### src/rtl/seq_alu.sv
// Handshaked sequential ALU: single-cycle logic/arith/shift ops and a WIDTH-cycle
// shift-add unsigned multiplier, with results held until the consumer takes them.
module seq_alu #(
   parameter int WIDTH = 8
) (
   input  logic             clk,
   input  logic             rst_n,
   input  logic             in_valid,
   output logic             in_ready,
   input  logic [WIDTH-1:0] a,
   input  logic [WIDTH-1:0] b,
   input  logic [2:0]       op,
   output logic             out_valid,
   input  logic             out_ready,
   output logic [WIDTH-1:0] result,
   output logic [WIDTH-1:0] result_hi,
   output logic             carry,
   output logic             overflow,
   output logic             zero
);

   localparam int SW = $clog2(WIDTH);

   localparam logic [2:0] OP_ADD = 3'b000;
   localparam logic [2:0] OP_SUB = 3'b001;
   localparam logic [2:0] OP_AND = 3'b010;
   localparam logic [2:0] OP_OR  = 3'b011;
   localparam logic [2:0] OP_XOR = 3'b100;
   localparam logic [2:0] OP_SHL = 3'b101;
   localparam logic [2:0] OP_SHR = 3'b110;
   localparam logic [2:0] OP_MUL = 3'b111;

   typedef enum logic [1:0] {IDLE, MUL, DONE} state_t;

   state_t state, next_state;

   logic                 accept;
   logic                 last_iter;
   logic [SW-1:0]        cnt;
   logic [2*WIDTH-1:0]   mcand;
   logic [WIDTH-1:0]     mplier;
   logic [2*WIDTH-1:0]   acc;
   logic [2*WIDTH-1:0]   acc_next;

   logic [WIDTH:0]       sum;
   logic [WIDTH:0]       diff;
   logic [WIDTH:0]       shl_ext;
   logic [WIDTH:0]       shr_ext;
   logic [SW-1:0]        shamt;
   logic [WIDTH-1:0]     alu_res;
   logic                 alu_carry;
   logic                 alu_ovf;

   // rst_n feeds in_ready directly so nothing can be accepted while reset is held
   assign in_ready  = (state == IDLE) && rst_n;
   assign accept    = in_valid && in_ready;
   assign out_valid = (state == DONE);
   assign last_iter = (state == MUL) && (cnt == SW'(WIDTH - 1));
   assign acc_next  = acc + (mplier[0] ? mcand : '0);

   always_ff @(posedge clk or negedge rst_n) begin
      if (!rst_n) state <= IDLE;
      else        state <= next_state;
   end

   always_comb begin
      next_state = state;
      case (state)
         IDLE:    if (accept) next_state = (op == OP_MUL) ? MUL : DONE;
         MUL:     if (last_iter) next_state = DONE;
         DONE:    if (out_ready) next_state = IDLE;
         default: next_state = IDLE;
      endcase
   end

   // The extra bit on each shift catches the last bit pushed out of the word
   always_comb begin
      sum       = {1'b0, a} + {1'b0, b};
      diff      = {1'b0, a} - {1'b0, b};
      shamt     = b[SW-1:0];
      shl_ext   = {1'b0, a} << shamt;
      shr_ext   = {a, 1'b0} >> shamt;
      alu_res   = '0;
      alu_carry = 1'b0;
      alu_ovf   = 1'b0;
      case (op)
         OP_ADD: begin
            alu_res   = sum[WIDTH-1:0];
            alu_carry = sum[WIDTH];
            alu_ovf   = (a[WIDTH-1] == b[WIDTH-1]) && (sum[WIDTH-1] != a[WIDTH-1]);
         end
         OP_SUB: begin
            alu_res   = diff[WIDTH-1:0];
            alu_carry = diff[WIDTH];
            alu_ovf   = (a[WIDTH-1] != b[WIDTH-1]) && (diff[WIDTH-1] != a[WIDTH-1]);
         end
         OP_AND: alu_res = a & b;
         OP_OR:  alu_res = a | b;
         OP_XOR: alu_res = a ^ b;
         OP_SHL: begin
            alu_res   = shl_ext[WIDTH-1:0];
            alu_carry = shl_ext[WIDTH];
         end
         OP_SHR: begin
            alu_res   = shr_ext[WIDTH:1];
            alu_carry = shr_ext[0];
         end
         default: alu_res = '0;
      endcase
   end

   always_ff @(posedge clk or negedge rst_n) begin
      if (!rst_n) begin
         result    <= '0;
         result_hi <= '0;
         carry     <= 1'b0;
         overflow  <= 1'b0;
         zero      <= 1'b0;
         mcand     <= '0;
         mplier    <= '0;
         acc       <= '0;
         cnt       <= '0;
      end else if (accept) begin
         if (op == OP_MUL) begin
            mcand  <= {{WIDTH{1'b0}}, a};
            mplier <= b;
            acc    <= '0;
            cnt    <= '0;
         end else begin
            result    <= alu_res;
            result_hi <= '0;
            carry     <= alu_carry;
            overflow  <= alu_ovf;
            zero      <= (alu_res == '0);
         end
      end else if (state == MUL) begin
         acc    <= acc_next;
         mcand  <= mcand << 1;
         mplier <= mplier >> 1;
         cnt    <= cnt + 1'b1;
         if (last_iter) begin
            result    <= acc_next[WIDTH-1:0];
            result_hi <= acc_next[2*WIDTH-1:WIDTH];
            carry     <= |acc_next[2*WIDTH-1:WIDTH];
            overflow  <= 1'b0;
            zero      <= (acc_next == '0);
         end
      end
   end

endmodule

### config.mk
export PLATFORM = asap7
export DESIGN_NAME = seq_alu
export DESIGN_NICKNAME = d
export VERILOG_FILES = /design/src/rtl/seq_alu.sv
export SDC_FILE = /design/constraint.sdc
export NUM_CORES = 1
export LEC_CHECK = 0
export BUFFER_PORTS_ARGS = -buffer_cell BUFx2_ASAP7_75t_R
export CAP_MARGIN = 10
export CORE_MARGIN = 1
export CORE_UTILIZATION = 60
export CORNER = WC
export CTS_CLUSTER_SIZE = 25
export DETAILED_ROUTE_END_ITERATION = 8
export PLACE_DENSITY = 0.78
export SKIP_CTS_REPAIR_TIMING = 1
export SYNTH_ARGS = -nofsm -noshare
export SYNTH_HDL_FRONTEND = slang
export SYNTH_SLANG_ARGS = --single-unit
### constraint.sdc
# times in ps, capacitances in fF
create_clock -name clk -period 1630 [get_ports clk]
set_input_delay 81.5 -clock clk [delete_from_list [all_inputs] [get_ports clk]]
set_output_delay 81.5 -clock clk [all_outputs]
set_load 0.5 [all_outputs]
# [Yosys cells after proc, flatten, opt, wreduce, memory -nomap -nowiden]
# Index checks and enable logic that the tools add are counted.
# W data, S select, Z words.
[word_totals] reg_bits=64 latch_bits=0 ram_bits=0 rom_bits=0 in_bits=23 out_inout_bits=21 mem_count=0
[classes] addsub=4 multipliers=0 n_div=0 magnitude_cmp=0 n_eq_ne=19 n_shift=2 n_mux=41 n_bitwise=3 n_reduce_logical=15
[op_table] cell="$mux W16" count=7
[op_table] cell="$mux W8" count=11
[op_table] cell="$pmux W8 S7" count=1
[op_table] cell="$add A16 B16 Y16" count=1
[op_table] cell="$logic_not A16 Y1" count=1
[op_table] cell="$eq A3 B3 Y1 const B" count=5
[op_table] cell="$mux W1" count=12
[op_table] cell="$add A8 B8 Y9" count=1
[op_table] cell="$mux W3" count=3
[op_table] cell="$shl A8 B3 Y9" count=1
[op_table] cell="$shr A9 B3 Y9" count=1
[op_table] cell="$sub A8 B8 Y9" count=1
[op_table] cell="$and A8 B8 Y8" count=1
[op_table] cell="$logic_not A8 Y1" count=1
[op_table] cell="$mux W2" count=4
[op_table] cell="$or A8 B8 Y8" count=1
[op_table] cell="$reduce_or A8 Y1" count=1
[op_table] cell="$xor A8 B8 Y8" count=1
[op_table] cell="$eq A3 B2 Y1 const B" count=2
[op_table] cell="$ne A2 B2 Y1 const B" count=3
[op_table] cell="$pmux W2 S3" count=1
[op_table] cell="$reduce_and A3 Y1" count=2
[op_table] cell="$logic_and A1 B1 Y1" count=5
[op_table] cell="$ne A2 B1 Y1 const B" count=2
[op_table] cell="12 further kinds" count=15

# [Logic depth before layout (Yosys ltp)]
# Gate-level depths: netlist of run 1.
[depth] ltp_word=6 mapped_depth=17

# [Worst setup path before layout of run 1]
# OpenSTA, ideal clock, no wires.
[synth_path] kind="flip-flop to flip-flop" from="register mplier[0]" to="register zero" setup_time_ps=33.9 t_arrival_ps=758.2 required_ps=1596.1 setup_slack_ps=837.9 path_stages_with_launch=16 path_buffers=4 period_less_slack_ps=792.1 path_cell_list="DFFASRHQNx1 -> BUFx6f -> BUFx3 -> BUFx2 -> BUFx2 -> OR2x2 -> FAx1 -> INVx1 -> OR4x1 -> OA21x2 -> AO32x1 -> AOI21x1 -> OR4x1 -> AND4x1 -> AND5x2 -> AO21x2"
[synth_via] elab_chain_len=6
[synth_rtl] element="start: declaration" line="41" rtl="logic [WIDTH-1:0] mplier;"
[synth_rtl] element="start signal: assignment" line="139" rtl="mplier <= mplier >> 1;"
[synth_rtl] element="$mux W16" line="59" rtl="assign acc_next = acc + (mplier[0] ? mcand : '0);"
[synth_rtl] element="$add A16 B16 Y16" line="59"
[synth_rtl] element="$logic_not A16 Y1" line="146" rtl="zero <= (acc_next == '0);"
[synth_rtl] element="$mux W1" line="141" rtl="if (last_iter) begin"
[synth_rtl] element="$mux W1" line="136" rtl="end else if (state == MUL) begin"
[synth_rtl] element="$mux W1" line="123" rtl="end else if (accept) begin"
[synth_rtl] element="end signal: assignment" line="134" rtl="zero <= (alu_res == '0);"
[synth_rtl] element="end signal: assignment" line="146"
[synth_rtl] element="end: declaration" line="19" rtl="output logic zero"
# No other way between the ends. The select of a mux whose other input is x is not followed.
# A chain may end at the register's enable or synchronous reset.

# [Final worst setup path of run 1]
[layout_path] from="input port b[1]" to="register zero"
[layout_via] elab_chain_len=5 word_cells_on_any_way=11
[layout_rtl] element="start: declaration" line="11" rtl="input logic [WIDTH-1:0] b,"
[layout_rtl] element="$sub A8 B8 Y9 (tied with other cells)" line="79" rtl="diff = {1'b0, a} - {1'b0, b};"
[layout_rtl] element="$pmux W8 S7 (*)" line="86" rtl="case (op)"
[layout_rtl] element="$logic_not A8 Y1 (*)" line="134"
[layout_rtl] element="$mux W1 (*)" line="124" rtl="if (op == OP_MUL) begin"
[layout_rtl] element="$mux W1 (*)" line="123"
# Mark *: on every way between the ends. The rest lies on a longest branch, timed or not. The select of a mux whose other input is x is not followed.

==> flow_metrics.py, run 1 <==
metrics = {
    "setup_path": {
        "path_buf_inv": 3,
        "worst-setup-path-type": "input pin to register",
        "cp_common_cell": "MAJx2",
        "arrival_ps": 877,
        "critPathMaxFanout": 27,
        "cp-start-kind": "input pin",
        "crit_slowest_cell": "INVx1",
        "slowest_delay_ps": 119,
        "cp.depth": 16,
        "reg2reg_depth": 10,
        "cp_data_required_time_ps": 1693,
        "crit_start": "b[1]",
        "rr_startpoint": "mplier[0]",
        "cp-end-kind": "register",
        "path_cells": "BUFx2, INVx1, FAx1, MAJx2, MAJx2, MAJx2, MAJx2, FAx1, INVx1, OR3x1, AO21x1, AND5x1, OAI21x1, AO211x2, OAI22x1, AO21x2",
        "critPathTopFamily": "adder cells",
    },
    "logic_synthesis": {
        "ys_seq_area_share_pct": 27.24,
        "synth_flop_cell": "DFFASRHQNx1",
        "synth_area_um2": 89.07,
        "synth_cell_type_count": 43,
        "synth_seq_cells": 64,
        "synth_async_sr_flop_share_pct": 100.0,
        "syn_area_per_cell_um2": 0.1271,
        "ys_warn_count": 1,
        "netlist_instances": 701,
    },
    "sta": {
        "setup-tns-final_ps": 0,
        "fin_skew_ps": 7.078,
        "slew_headroom_pct": 16.42,
        "slew_violations": 0,
        "rsz0062_at_grt": "false",
        "period_needed_ps": 813.7,
        "setup_viol": 0,
        "tightest_slew_ps": 267.5,
        "post-route-period-util_pct": 49.92,
        "timing.final.ws_setup_ps": 816.3,
        "clock.fmax_ghz": 1.229,
        "hold_viol_final": 0,
    },
    "job": {
        "max_cap_viol_count": 0,
    },
    "finish": {
        "fill_cells": 797,
        "drive_gt1_share_pct": 33.16,
        "fin_area_um2": 94.96,
        "mostFrequentLayoutCell": "INVx1",
        "most-common-layout-cells": "67 x INVx1, 64 x DFFASRHQNx1, 64 x TIEHIx1",
        "antennaDiodeCount": 0,
        "fin_nets": 790,
        "seq_area_um2": 24.26,
        "area_growth_pct": 6.613,
        "multi_input_area_um2": 56.99,
    },
    "drt": {
        "totalWireLength_um": 2035,
        "wl_per_cell_um": 2.383,
        "vias": 7007,
        "first_iter_violations": 268,
        "route.detailed.drc": 0,
        "drtAntennaViolNets": 0,
        "dr.pass1.iters": 4,
        "viasPerCell": 8.205,
    },
    "global_route": {
        "grt.total_usage_pct": 12.56,
        "overflow": 0,
        "grt_max_degree": 43,
        "grt_pass1_vias": 6249,
        "grt_pass1_wl_um": 3187,
    },
    "power": {
        "power.density_nw_per_um2": 2789,
        "p_leak_nw": 934.7,
        "seqPwrFrac_pct": 27.8,
        "p_comb_share_pct": 61.7,
        "power.switching_w": 0.0001156,
        "swShare_pct": 43.64,
        "internal-power_w": 0.0001483,
        "vdd_ir_drop_max_v": 0.001012,
        "pwr-share-clk_pct": 10.5,
    },
    "clocking": {
        "clk_pin_slew_ps": 36,
        "clock_latency_ps": 95,
        "numCtsBuffers": 9,
        "clockBufferDepth": 2,
        "cts_sinks": 64,
        "tritoncts": "built",
        "root_buffer": "BUFx4",
        "htreeDepth": 3,
    },
    "status": {
        "status": "finished clean",
    },
    "place": {
        "place_area_um2": 93.20,
        "gp_congestion": 0.6013,
        "port-buffer-count": 43,
        "dpl.hpwl_um": 1547,
        "pre_cts_slack_ps": 727.3,
    },
    "floorplan": {
        "die_w_um": 14.18,
        "die-height_um": 14.18,
        "io_pins": 44,
        "die_area_um2": 201.2,
        "core_area_um2": 144.3,
        "placement_rows": 44,
        "start_util_pct": 61.71,
    },
    "worst_hold_path": {
        "hold_path.class": "input pin to asynchronous set/reset pin",
    },
}
-- cells in the mapped netlist (18+ instances only) --
cell         number  area [um2]
OR3x1            39       3.412
NOR2x1           32       2.799
BUFx2            58       4.228
OA21x2           18       1.837
AOI21x1          27       3.149
AND3x1           23       2.012
AO21x1           56       4.899
MAJx2            25       3.281
OR2x2            28       2.449
AND2x2           27       2.362
XNOR2x2          36       5.774
INVx1            67       2.931
NAND2x1          27       2.362
OAI21x1          23       2.683
DFFASRHQNx1      64       24.26
OA211x2          32       3.732
-- registers in the layout, summed over array words and instances, names as in the netlist --
| register | cells |
|---|---|
| overflow | 1 |
| mplier | 8 |
| zero | 1 |
| result_hi | 8 |
| acc | 16 |
| state | 2 |
| result | 8 |
| mcand | 16 |
| carry | 1 |
| cnt | 3 |
-- worst paths after layout --
| kind | to | slack, ps |
|---|---|---|
| worst max-delay path | zero | 816 |
| worst min-delay path | mcand[11] | 2 |
| worst max register to register | zero | 856 |
| worst min register to register | mplier[4] | 84 |
| max in group asynchronous | overflow | 1426 |
| min in group clk | state[1] | 23 |
-- worst reg2reg max path: cells and delay by family, from the launching register on --
family                 cells  stage delay, ps
buffers and inverters      1             145
AND/OR/NAND/NOR            4             258
flip-flops                 1             112
XOR/XNOR                   2             111
AO/OA/AOI/OAI              3             122
-- power by group through the flow --
stage | clock network [W] | registers, W | logic [W]
6_report | 0.0000278 | 0.0000738 | 0.000163
5_1_grt | 0.0000293 | 0.0000750 | 0.000169
4_1_cts | 0.0000279 | 0.0000736 | 0.000162
3_5_place_dp | 0 | 0.0000746 | 0.000162
3_3_place_gp | 0 | 0.0000739 | 0.000160
2_1_floorplan | 0 | 0.0000644 | 0.000153
-- kinds of logic after synthesis --
family	Yosys count	synth area share (%)
DFF	64	27.24
buffers and inverters	131	8.725
adders and majority gates	31	5.058
and+or+nand+nor	209	21.72
xor gates and xnor gates	46	8.332
AOI/OAI and AO/OA	219	28.88
other	1	0.04911
-- final cells by class --
type / instances / share of cell area [%]
Clock inverter: 5 / 0.4913
Inverter: 68 / 3.148
Clock buffer: 11 / 1.366
Sequential cell: 64 / 25.55
Timing Repair Buffer: 49 / 3.777
Tie cell: 64 / 2.948
Tap cell: 88 / 2.702
Multi-Input combinational cell: 505 / 60.02
-- metrics by stage --
stage	instances	util (%)	hold slack (ps)	power [W]
global route	854	65.79	0.6734	0.0002736
CTS	854	65.79	3.908	0.0002640
global placement	838	64.57	81.43	0.0002341
finish	854	65.79	1.786	0.0002649
detailed placement	838	64.57	84.15	0.0002363
floorplan	764	-	53.25	0.0002179
-- routing by layer --
layer	wire [um]	global-route usage, %	vias up	part of all wire (%)
M4	250	2.356	57	12
M5	46	2.858	0	2.3
M3	1074	26.82	562	53
M2	663	28.70	3871	33
M6	0	0	0	0
M1	-	-	2517	-
M7	0	0	-	0
(Power assumes the default switching activity.)
==> run 2, diff against run 1 <==
==> constraint.sdc (replaced) <==
# times in ps, capacitances in fF
create_clock -name clk -period 829 [get_ports clk]
set_input_delay 41.45 -clock clk [delete_from_list [all_inputs] [get_ports clk]]
set_output_delay 41.45 -clock clk [all_outputs]
set_load 0.5 [all_outputs]
==> flow_metrics.py, run 2 (synthesis gave the netlist of run 1 again) <==
metrics = {
    "status": {
        "status": "finished clean",
    },
    "floorplan": {
        "die_area_um2": 201.2,
        "start_util_pct": 61.71,
        "die_w_um": 14.18,
        "placement_rows": 44,
        "core_area_um2": 144.3,
        "io_pins": 44,
        "die-height_um": 14.18,
    },
    "sta": {
        "fin_skew_ps": 6.213,
        "setup-tns-final_ps": 0,
        "clock.fmax_ghz": 1.376,
        "post-route-period-util_pct": 87.66,
        "slew_violations": 0,
        "period_needed_ps": 726.7,
        "tightest_slew_ps": 251.2,
        "rsz0062_at_grt": "false",
        "setup_viol": 0,
        "timing.final.ws_setup_ps": 102.3,
        "slew_headroom_pct": 21.50,
        "hold_viol_final": 0,
    },
    "setup_path": {
        "cp-start-kind": "register",
        "worst-setup-path-type": "register to register",
        "cp_data_required_time_ps": 893,
        "cp-end-kind": "register",
        "arrival_ps": 790,
        "critPathMaxFanout": 42,
        "rr_startpoint": "mplier[0]",
        "crit_start": "mplier[0]",
    },
    "finish": {
        "fin_nets": 797,
        "mostFrequentLayoutCell": "INVx1",
        "fin_area_um2": 95.59,
        "drive_gt1_share_pct": 33.76,
        "reg_top3": "acc (16), mcand (16)",
        "antennaDiodeCount": 0,
        "most-common-layout-cells": "67 x INVx1, 64 x DFFASRHQNx1, 64 x TIEHIx1",
        "stdcell_count": 861,
        "area_growth_pct": 7.317,
    },
    "drt": {
        "dr.pass1.iters": 4,
        "viasPerCell": 8.296,
        "route.detailed.drc": 0,
        "wl_per_cell_um": 2.373,
        "drtAntennaViolNets": 0,
        "totalWireLength_um": 2043,
        "vias": 7143,
        "first_iter_violations": 227,
    },
    "clocking": {
        "tritoncts": "built",
        "root_buffer": "BUFx4",
        "cts_sinks": 64,
        "clk_pin_slew_ps": 34,
        "clockBufferDepth": 2,
        "htreeDepth": 3,
        "numCtsBuffers": 9,
        "clock_latency_ps": 93,
    },
    "power": {
        "seqPwrFrac_pct": 27.8,
        "p_leak_nw": 946.0,
        "p_comb_share_pct": 61.4,
        "pwr-share-clk_pct": 10.8,
        "power_w": 0.0005207,
        "internal-power_w": 0.0002961,
        "power.density_nw_per_um2": 5448,
        "vdd_ir_drop_max_v": 0.002078,
        "power.switching_w": 0.0002237,
        "swShare_pct": 42.95,
    },
    "worst_hold_path": {
        "min_from": "a[0]",
        "hold_path.class": "input pin to register",
    },
    "global_route": {
        "grt_pass1_vias": 6298,
        "grt.total_usage_pct": 12.59,
        "grt_pass1_wl_um": 3205,
        "overflow": 0,
        "grt_max_degree": 43,
    },
    "job": {
        "max_cap_viol_count": 0,
    },
    "place": {
        "placedCellCount": 842,
        "place_area_um2": 93.52,
        "pre_cts_slack_ps": 96.03,
        "gp_congestion": 0.6084,
        "dpl.hpwl_um": 1567,
        "port-buffer-count": 43,
    },
}
-- run 2: routing by layer --
metal | routed length [um] | vias up | GRT usage [%]
M5 | 62 | 0 | 3.132
M7 | 0 | - | 0
M4 | 240 | 66 | 2.437
M2 | 666 | 3949 | 28.40
M1 | - | 2530 | -
M3 | 1073 | 598 | 26.92
M6 | 0 | 0 | 0
-- run 2: final timing paths --
| kind | to | depth (start not counted) | slack, ps |
|---|---|---|---|
| worst max register to register | zero | 10 | 102 |
| max in group asynchronous | mplier[2] | 3 | 737 |
| worst min-delay path | mcand[0] | 3 | 9 |
| worst min register to register | mplier[4] | 1 | 83 |
| worst max-delay path | zero | 10 | 102 |
| min in group asynchronous | acc[6] | 3 | 19 |
-- run 2: area by class of cell --
class	instances	area [um2]
Clock inverter	3	0.2479
Sequential cell	64	24.26
Timing Repair Buffer	56	4.126
Inverter	68	2.989
Clock buffer	13	1.604
Tap cell	88	2.566
Tie cell	64	2.799
Fill cell	795	48.76
Multi-Input combinational cell	505	56.99
-- run 2: power groups by stage --
stage / Combinational [W] / Sequential, W / Clock [W]
2_1_floorplan: 0.000301 / 0.000127 / 0
3_3_place_gp: 0.000313 / 0.000145 / 0
3_5_place_dp: 0.000316 / 0.000146 / 0
4_1_cts: 0.000317 / 0.000144 / 0.0000566
5_1_grt: 0.000331 / 0.000147 / 0.0000588
6_report: 0.000319 / 0.000145 / 0.0000564
-- run 2: through the flow --
step	util (%)	hold slack [ps]
3_3_place_gp	64.79	67.43
5_1_grt	66.22	4.510
3_5_place_dp	64.79	69.17
6_report	66.22	8.529
4_1_cts	66.07	-38.19
2_1_floorplan	-	13.20
-- run 2: worst max-delay path: stages (launching register included) --
cell	delay, ps
DFFASRHQNx1	114
BUFx3	107
OR2x2	68
XNOR2x2	64
OA31x2	46
OR4x1	68
NAND2x1	29
AO21x1	38
XNOR2x1	46
AND5x2	72
AO21x2	33
==> run 3, diff against run 2 <==
--- a/config.mk
+++ b/config.mk
@@ -8,11 +8,11 @@
 export BUFFER_PORTS_ARGS = -buffer_cell BUFx2_ASAP7_75t_R
 export CAP_MARGIN = 10
 export CORE_MARGIN = 1
-export CORE_UTILIZATION = 60
+export CORE_UTILIZATION = 62
 export CORNER = WC
 export CTS_CLUSTER_SIZE = 25
 export DETAILED_ROUTE_END_ITERATION = 8
-export PLACE_DENSITY = 0.78
+export PLACE_DENSITY = 0.8
 export SKIP_CTS_REPAIR_TIMING = 1
 export SYNTH_ARGS = -nofsm -noshare
 export SYNTH_HDL_FRONTEND = slang
==> flow_metrics.py, run 3 (synthesis gave the netlist of run 1 again) <==
metrics = {
    "drt": {
        "dr.pass1.iters": 4,
        "drtAntennaViolNets": 0,
        "viasPerCell": 8.093,
        "first_iter_violations": 254,
        "totalWireLength_um": 2015,
        "wl_per_cell_um": 2.338,
        "vias": 6976,
        "route.detailed.drc": 0,
    },
    "setup_path": {
        "cp_data_required_time_ps": 894,
        "r2r_slack_ps": 110,
        "r2r-end": "zero",
        "arrival_ps": 784,
        "critPathMaxFanout": 43,
        "reg2reg_depth": 10,
        "rr_startpoint": "mplier[0]",
        "cp-end-kind": "register",
        "cp-start-kind": "register",
        "worst-setup-path-type": "register to register",
    },
    "sta": {
        "clock.fmax_ghz": 1.391,
        "period_needed_ps": 719.0,
        "setup_viol": 0,
        "post-route-period-util_pct": 86.74,
        "rsz0062_at_grt": "false",
        "hold_viol_final": 0,
        "tightest_slew_ps": 250.6,
        "slew_violations": 0,
        "slew_headroom_pct": 21.70,
        "setup-tns-final_ps": 0,
        "fin_skew_ps": 6.866,
    },
    "power": {
        "seqPwrFrac_pct": 27.8,
        "swShare_pct": 43.72,
        "p_comb_share_pct": 61.8,
        "power.density_nw_per_um2": 5447,
        "vdd_ir_drop_max_v": 0.002040,
        "p_leak_nw": 945.3,
        "power.switching_w": 0.0002276,
        "internal-power_w": 0.0002921,
        "pwr-share-clk_pct": 10.4,
    },
    "floorplan": {
        "die_w_um": 13.99,
        "start_util_pct": 62.82,
        "placement_rows": 44,
        "io_pins": 44,
        "die_area_um2": 195.6,
        "die-height_um": 13.99,
        "core_area_um2": 141.8,
    },
    "status": {
        "status": "finished clean",
    },
    "global_route": {
        "grt_pass1_wl_um": 3168,
        "grt_pass1_vias": 6247,
        "grt_max_degree": 44,
        "overflow": 0,
        "grt.total_usage_pct": 12.69,
    },
    "worst_hold_path": {
        "min_delay_path_depth": 3,
        "hold_path.class": "input pin to register",
        "min_from": "a[0]",
        "min_to": "mcand[0]",
    },
    "clocking": {
        "root_buffer": "BUFx4",
        "clk_pin_slew_ps": 35,
        "numCtsBuffers": 9,
        "tritoncts": "built",
        "htreeDepth": 3,
        "clock_latency_ps": 94,
        "cts_sinks": 64,
        "clockBufferDepth": 2,
    },
    "finish": {
        "area_growth_pct": 7.317,
        "drive_gt1_share_pct": 33.85,
        "most-common-layout-cells": "67 x INVx1, 64 x DFFASRHQNx1, 64 x TIEHIx1",
        "mostFrequentLayoutCell": "INVx1",
        "fin_nets": 798,
        "fin_area_um2": 95.59,
        "fill_cells": 764,
        "multi_input_area_um2": 56.99,
        "finish.utilization_pct": 67.42,
        "seq_area_um2": 24.26,
        "antennaDiodeCount": 0,
        "reg_top3": "acc (16), mcand (16)",
    },
    "place": {
        "dpl.hpwl_um": 1535,
        "place_area_um2": 93.53,
        "gp_congestion": 0.5948,
        "port-buffer-count": 43,
    },
    "job": {
        "max_cap_viol_count": 0,
    },
}
[run 3: cell types whose count changed in the layout (fill, tap and decap cells not counted), sizes merged]
| cell | previous run | this run |
|---|---|---|
| INV | 71 | 73 |
| BUF | 69 | 68 |
[run 3: routing by layer]
metal / wire (um) / share of wire, % / track usage, %
M3: 1041 / 52 / 26.79
M5: 60 / 3.0 / 3.476
M4: 248 / 12 / 3.125
M7: 0 / 0 / 0
M2: 664 / 33 / 28.15
M6: 0 / 0 / 0
[run 3: worst max-delay path, stage by stage, from the launching register on]
cell and delay (ps):
DFFASRHQNx1 103, BUFx3 106, OR2x2 69, XNOR2x2 63
OA31x2 47, OR4x1 67, NAND2x1 31, AO21x1 39
XNOR2x1 47, AND5x2 72, AO21x2 32
[run 3: power groups by stage]
stage / clock network (W) / registers, W / logic [W]
after floorplan: 0 / 0.000127 / 0.000301
after global placement: 0 / 0.000145 / 0.000315
after detailed placement: 0 / 0.000146 / 0.000318
after CTS: 0.0000539 / 0.000144 / 0.000319
after global routing: 0.0000567 / 0.000148 / 0.000333
final: 0.0000542 / 0.000145 / 0.000322
[run 3: area by class of cell]
| cell class | count | share of cell area [%] |
|---|---|---|
| tap | 88 | 2.685 |
| sequential | 64 | 25.38 |
| inverter | 68 | 3.127 |
| clock inverter | 5 | 0.4881 |
| tie | 64 | 2.929 |
| multi-input combinational | 505 | 59.62 |
| clock buffer | 11 | 1.358 |
| timing repair buffer | 57 | 4.408 |
[run 3: stage by stage]
stage | std cells | hold WS (ps) | setup slack (ps) | total power, W
after floorplan | 764 | 13.20 | 36.92 | 0.0004276
after global placement | 842 | 62.26 | 105.7 | 0.0004602
after detailed placement | 842 | 63.86 | 89.22 | 0.0004643
after CTS | 858 | -46.15 | 117.4 | 0.0005177
after global routing | 862 | 7.031 | 99.49 | 0.0005373
final | 862 | 9.341 | 110.0 | 0.0005206
[run 3: worst max-delay path by stage]
stage          endpoint  slack, ps  cells past startpoint       from
3_5_place_dp       zero         89                     17       a[0]
3_3_place_gp       zero        106                     17       a[0]
4_1_cts            zero        117                     10  mplier[0]
5_1_grt            zero         99                     10  mplier[0]
2_1_floorplan      zero         37                     15  mplier[0]
6_report           zero        110                     10  mplier[0]
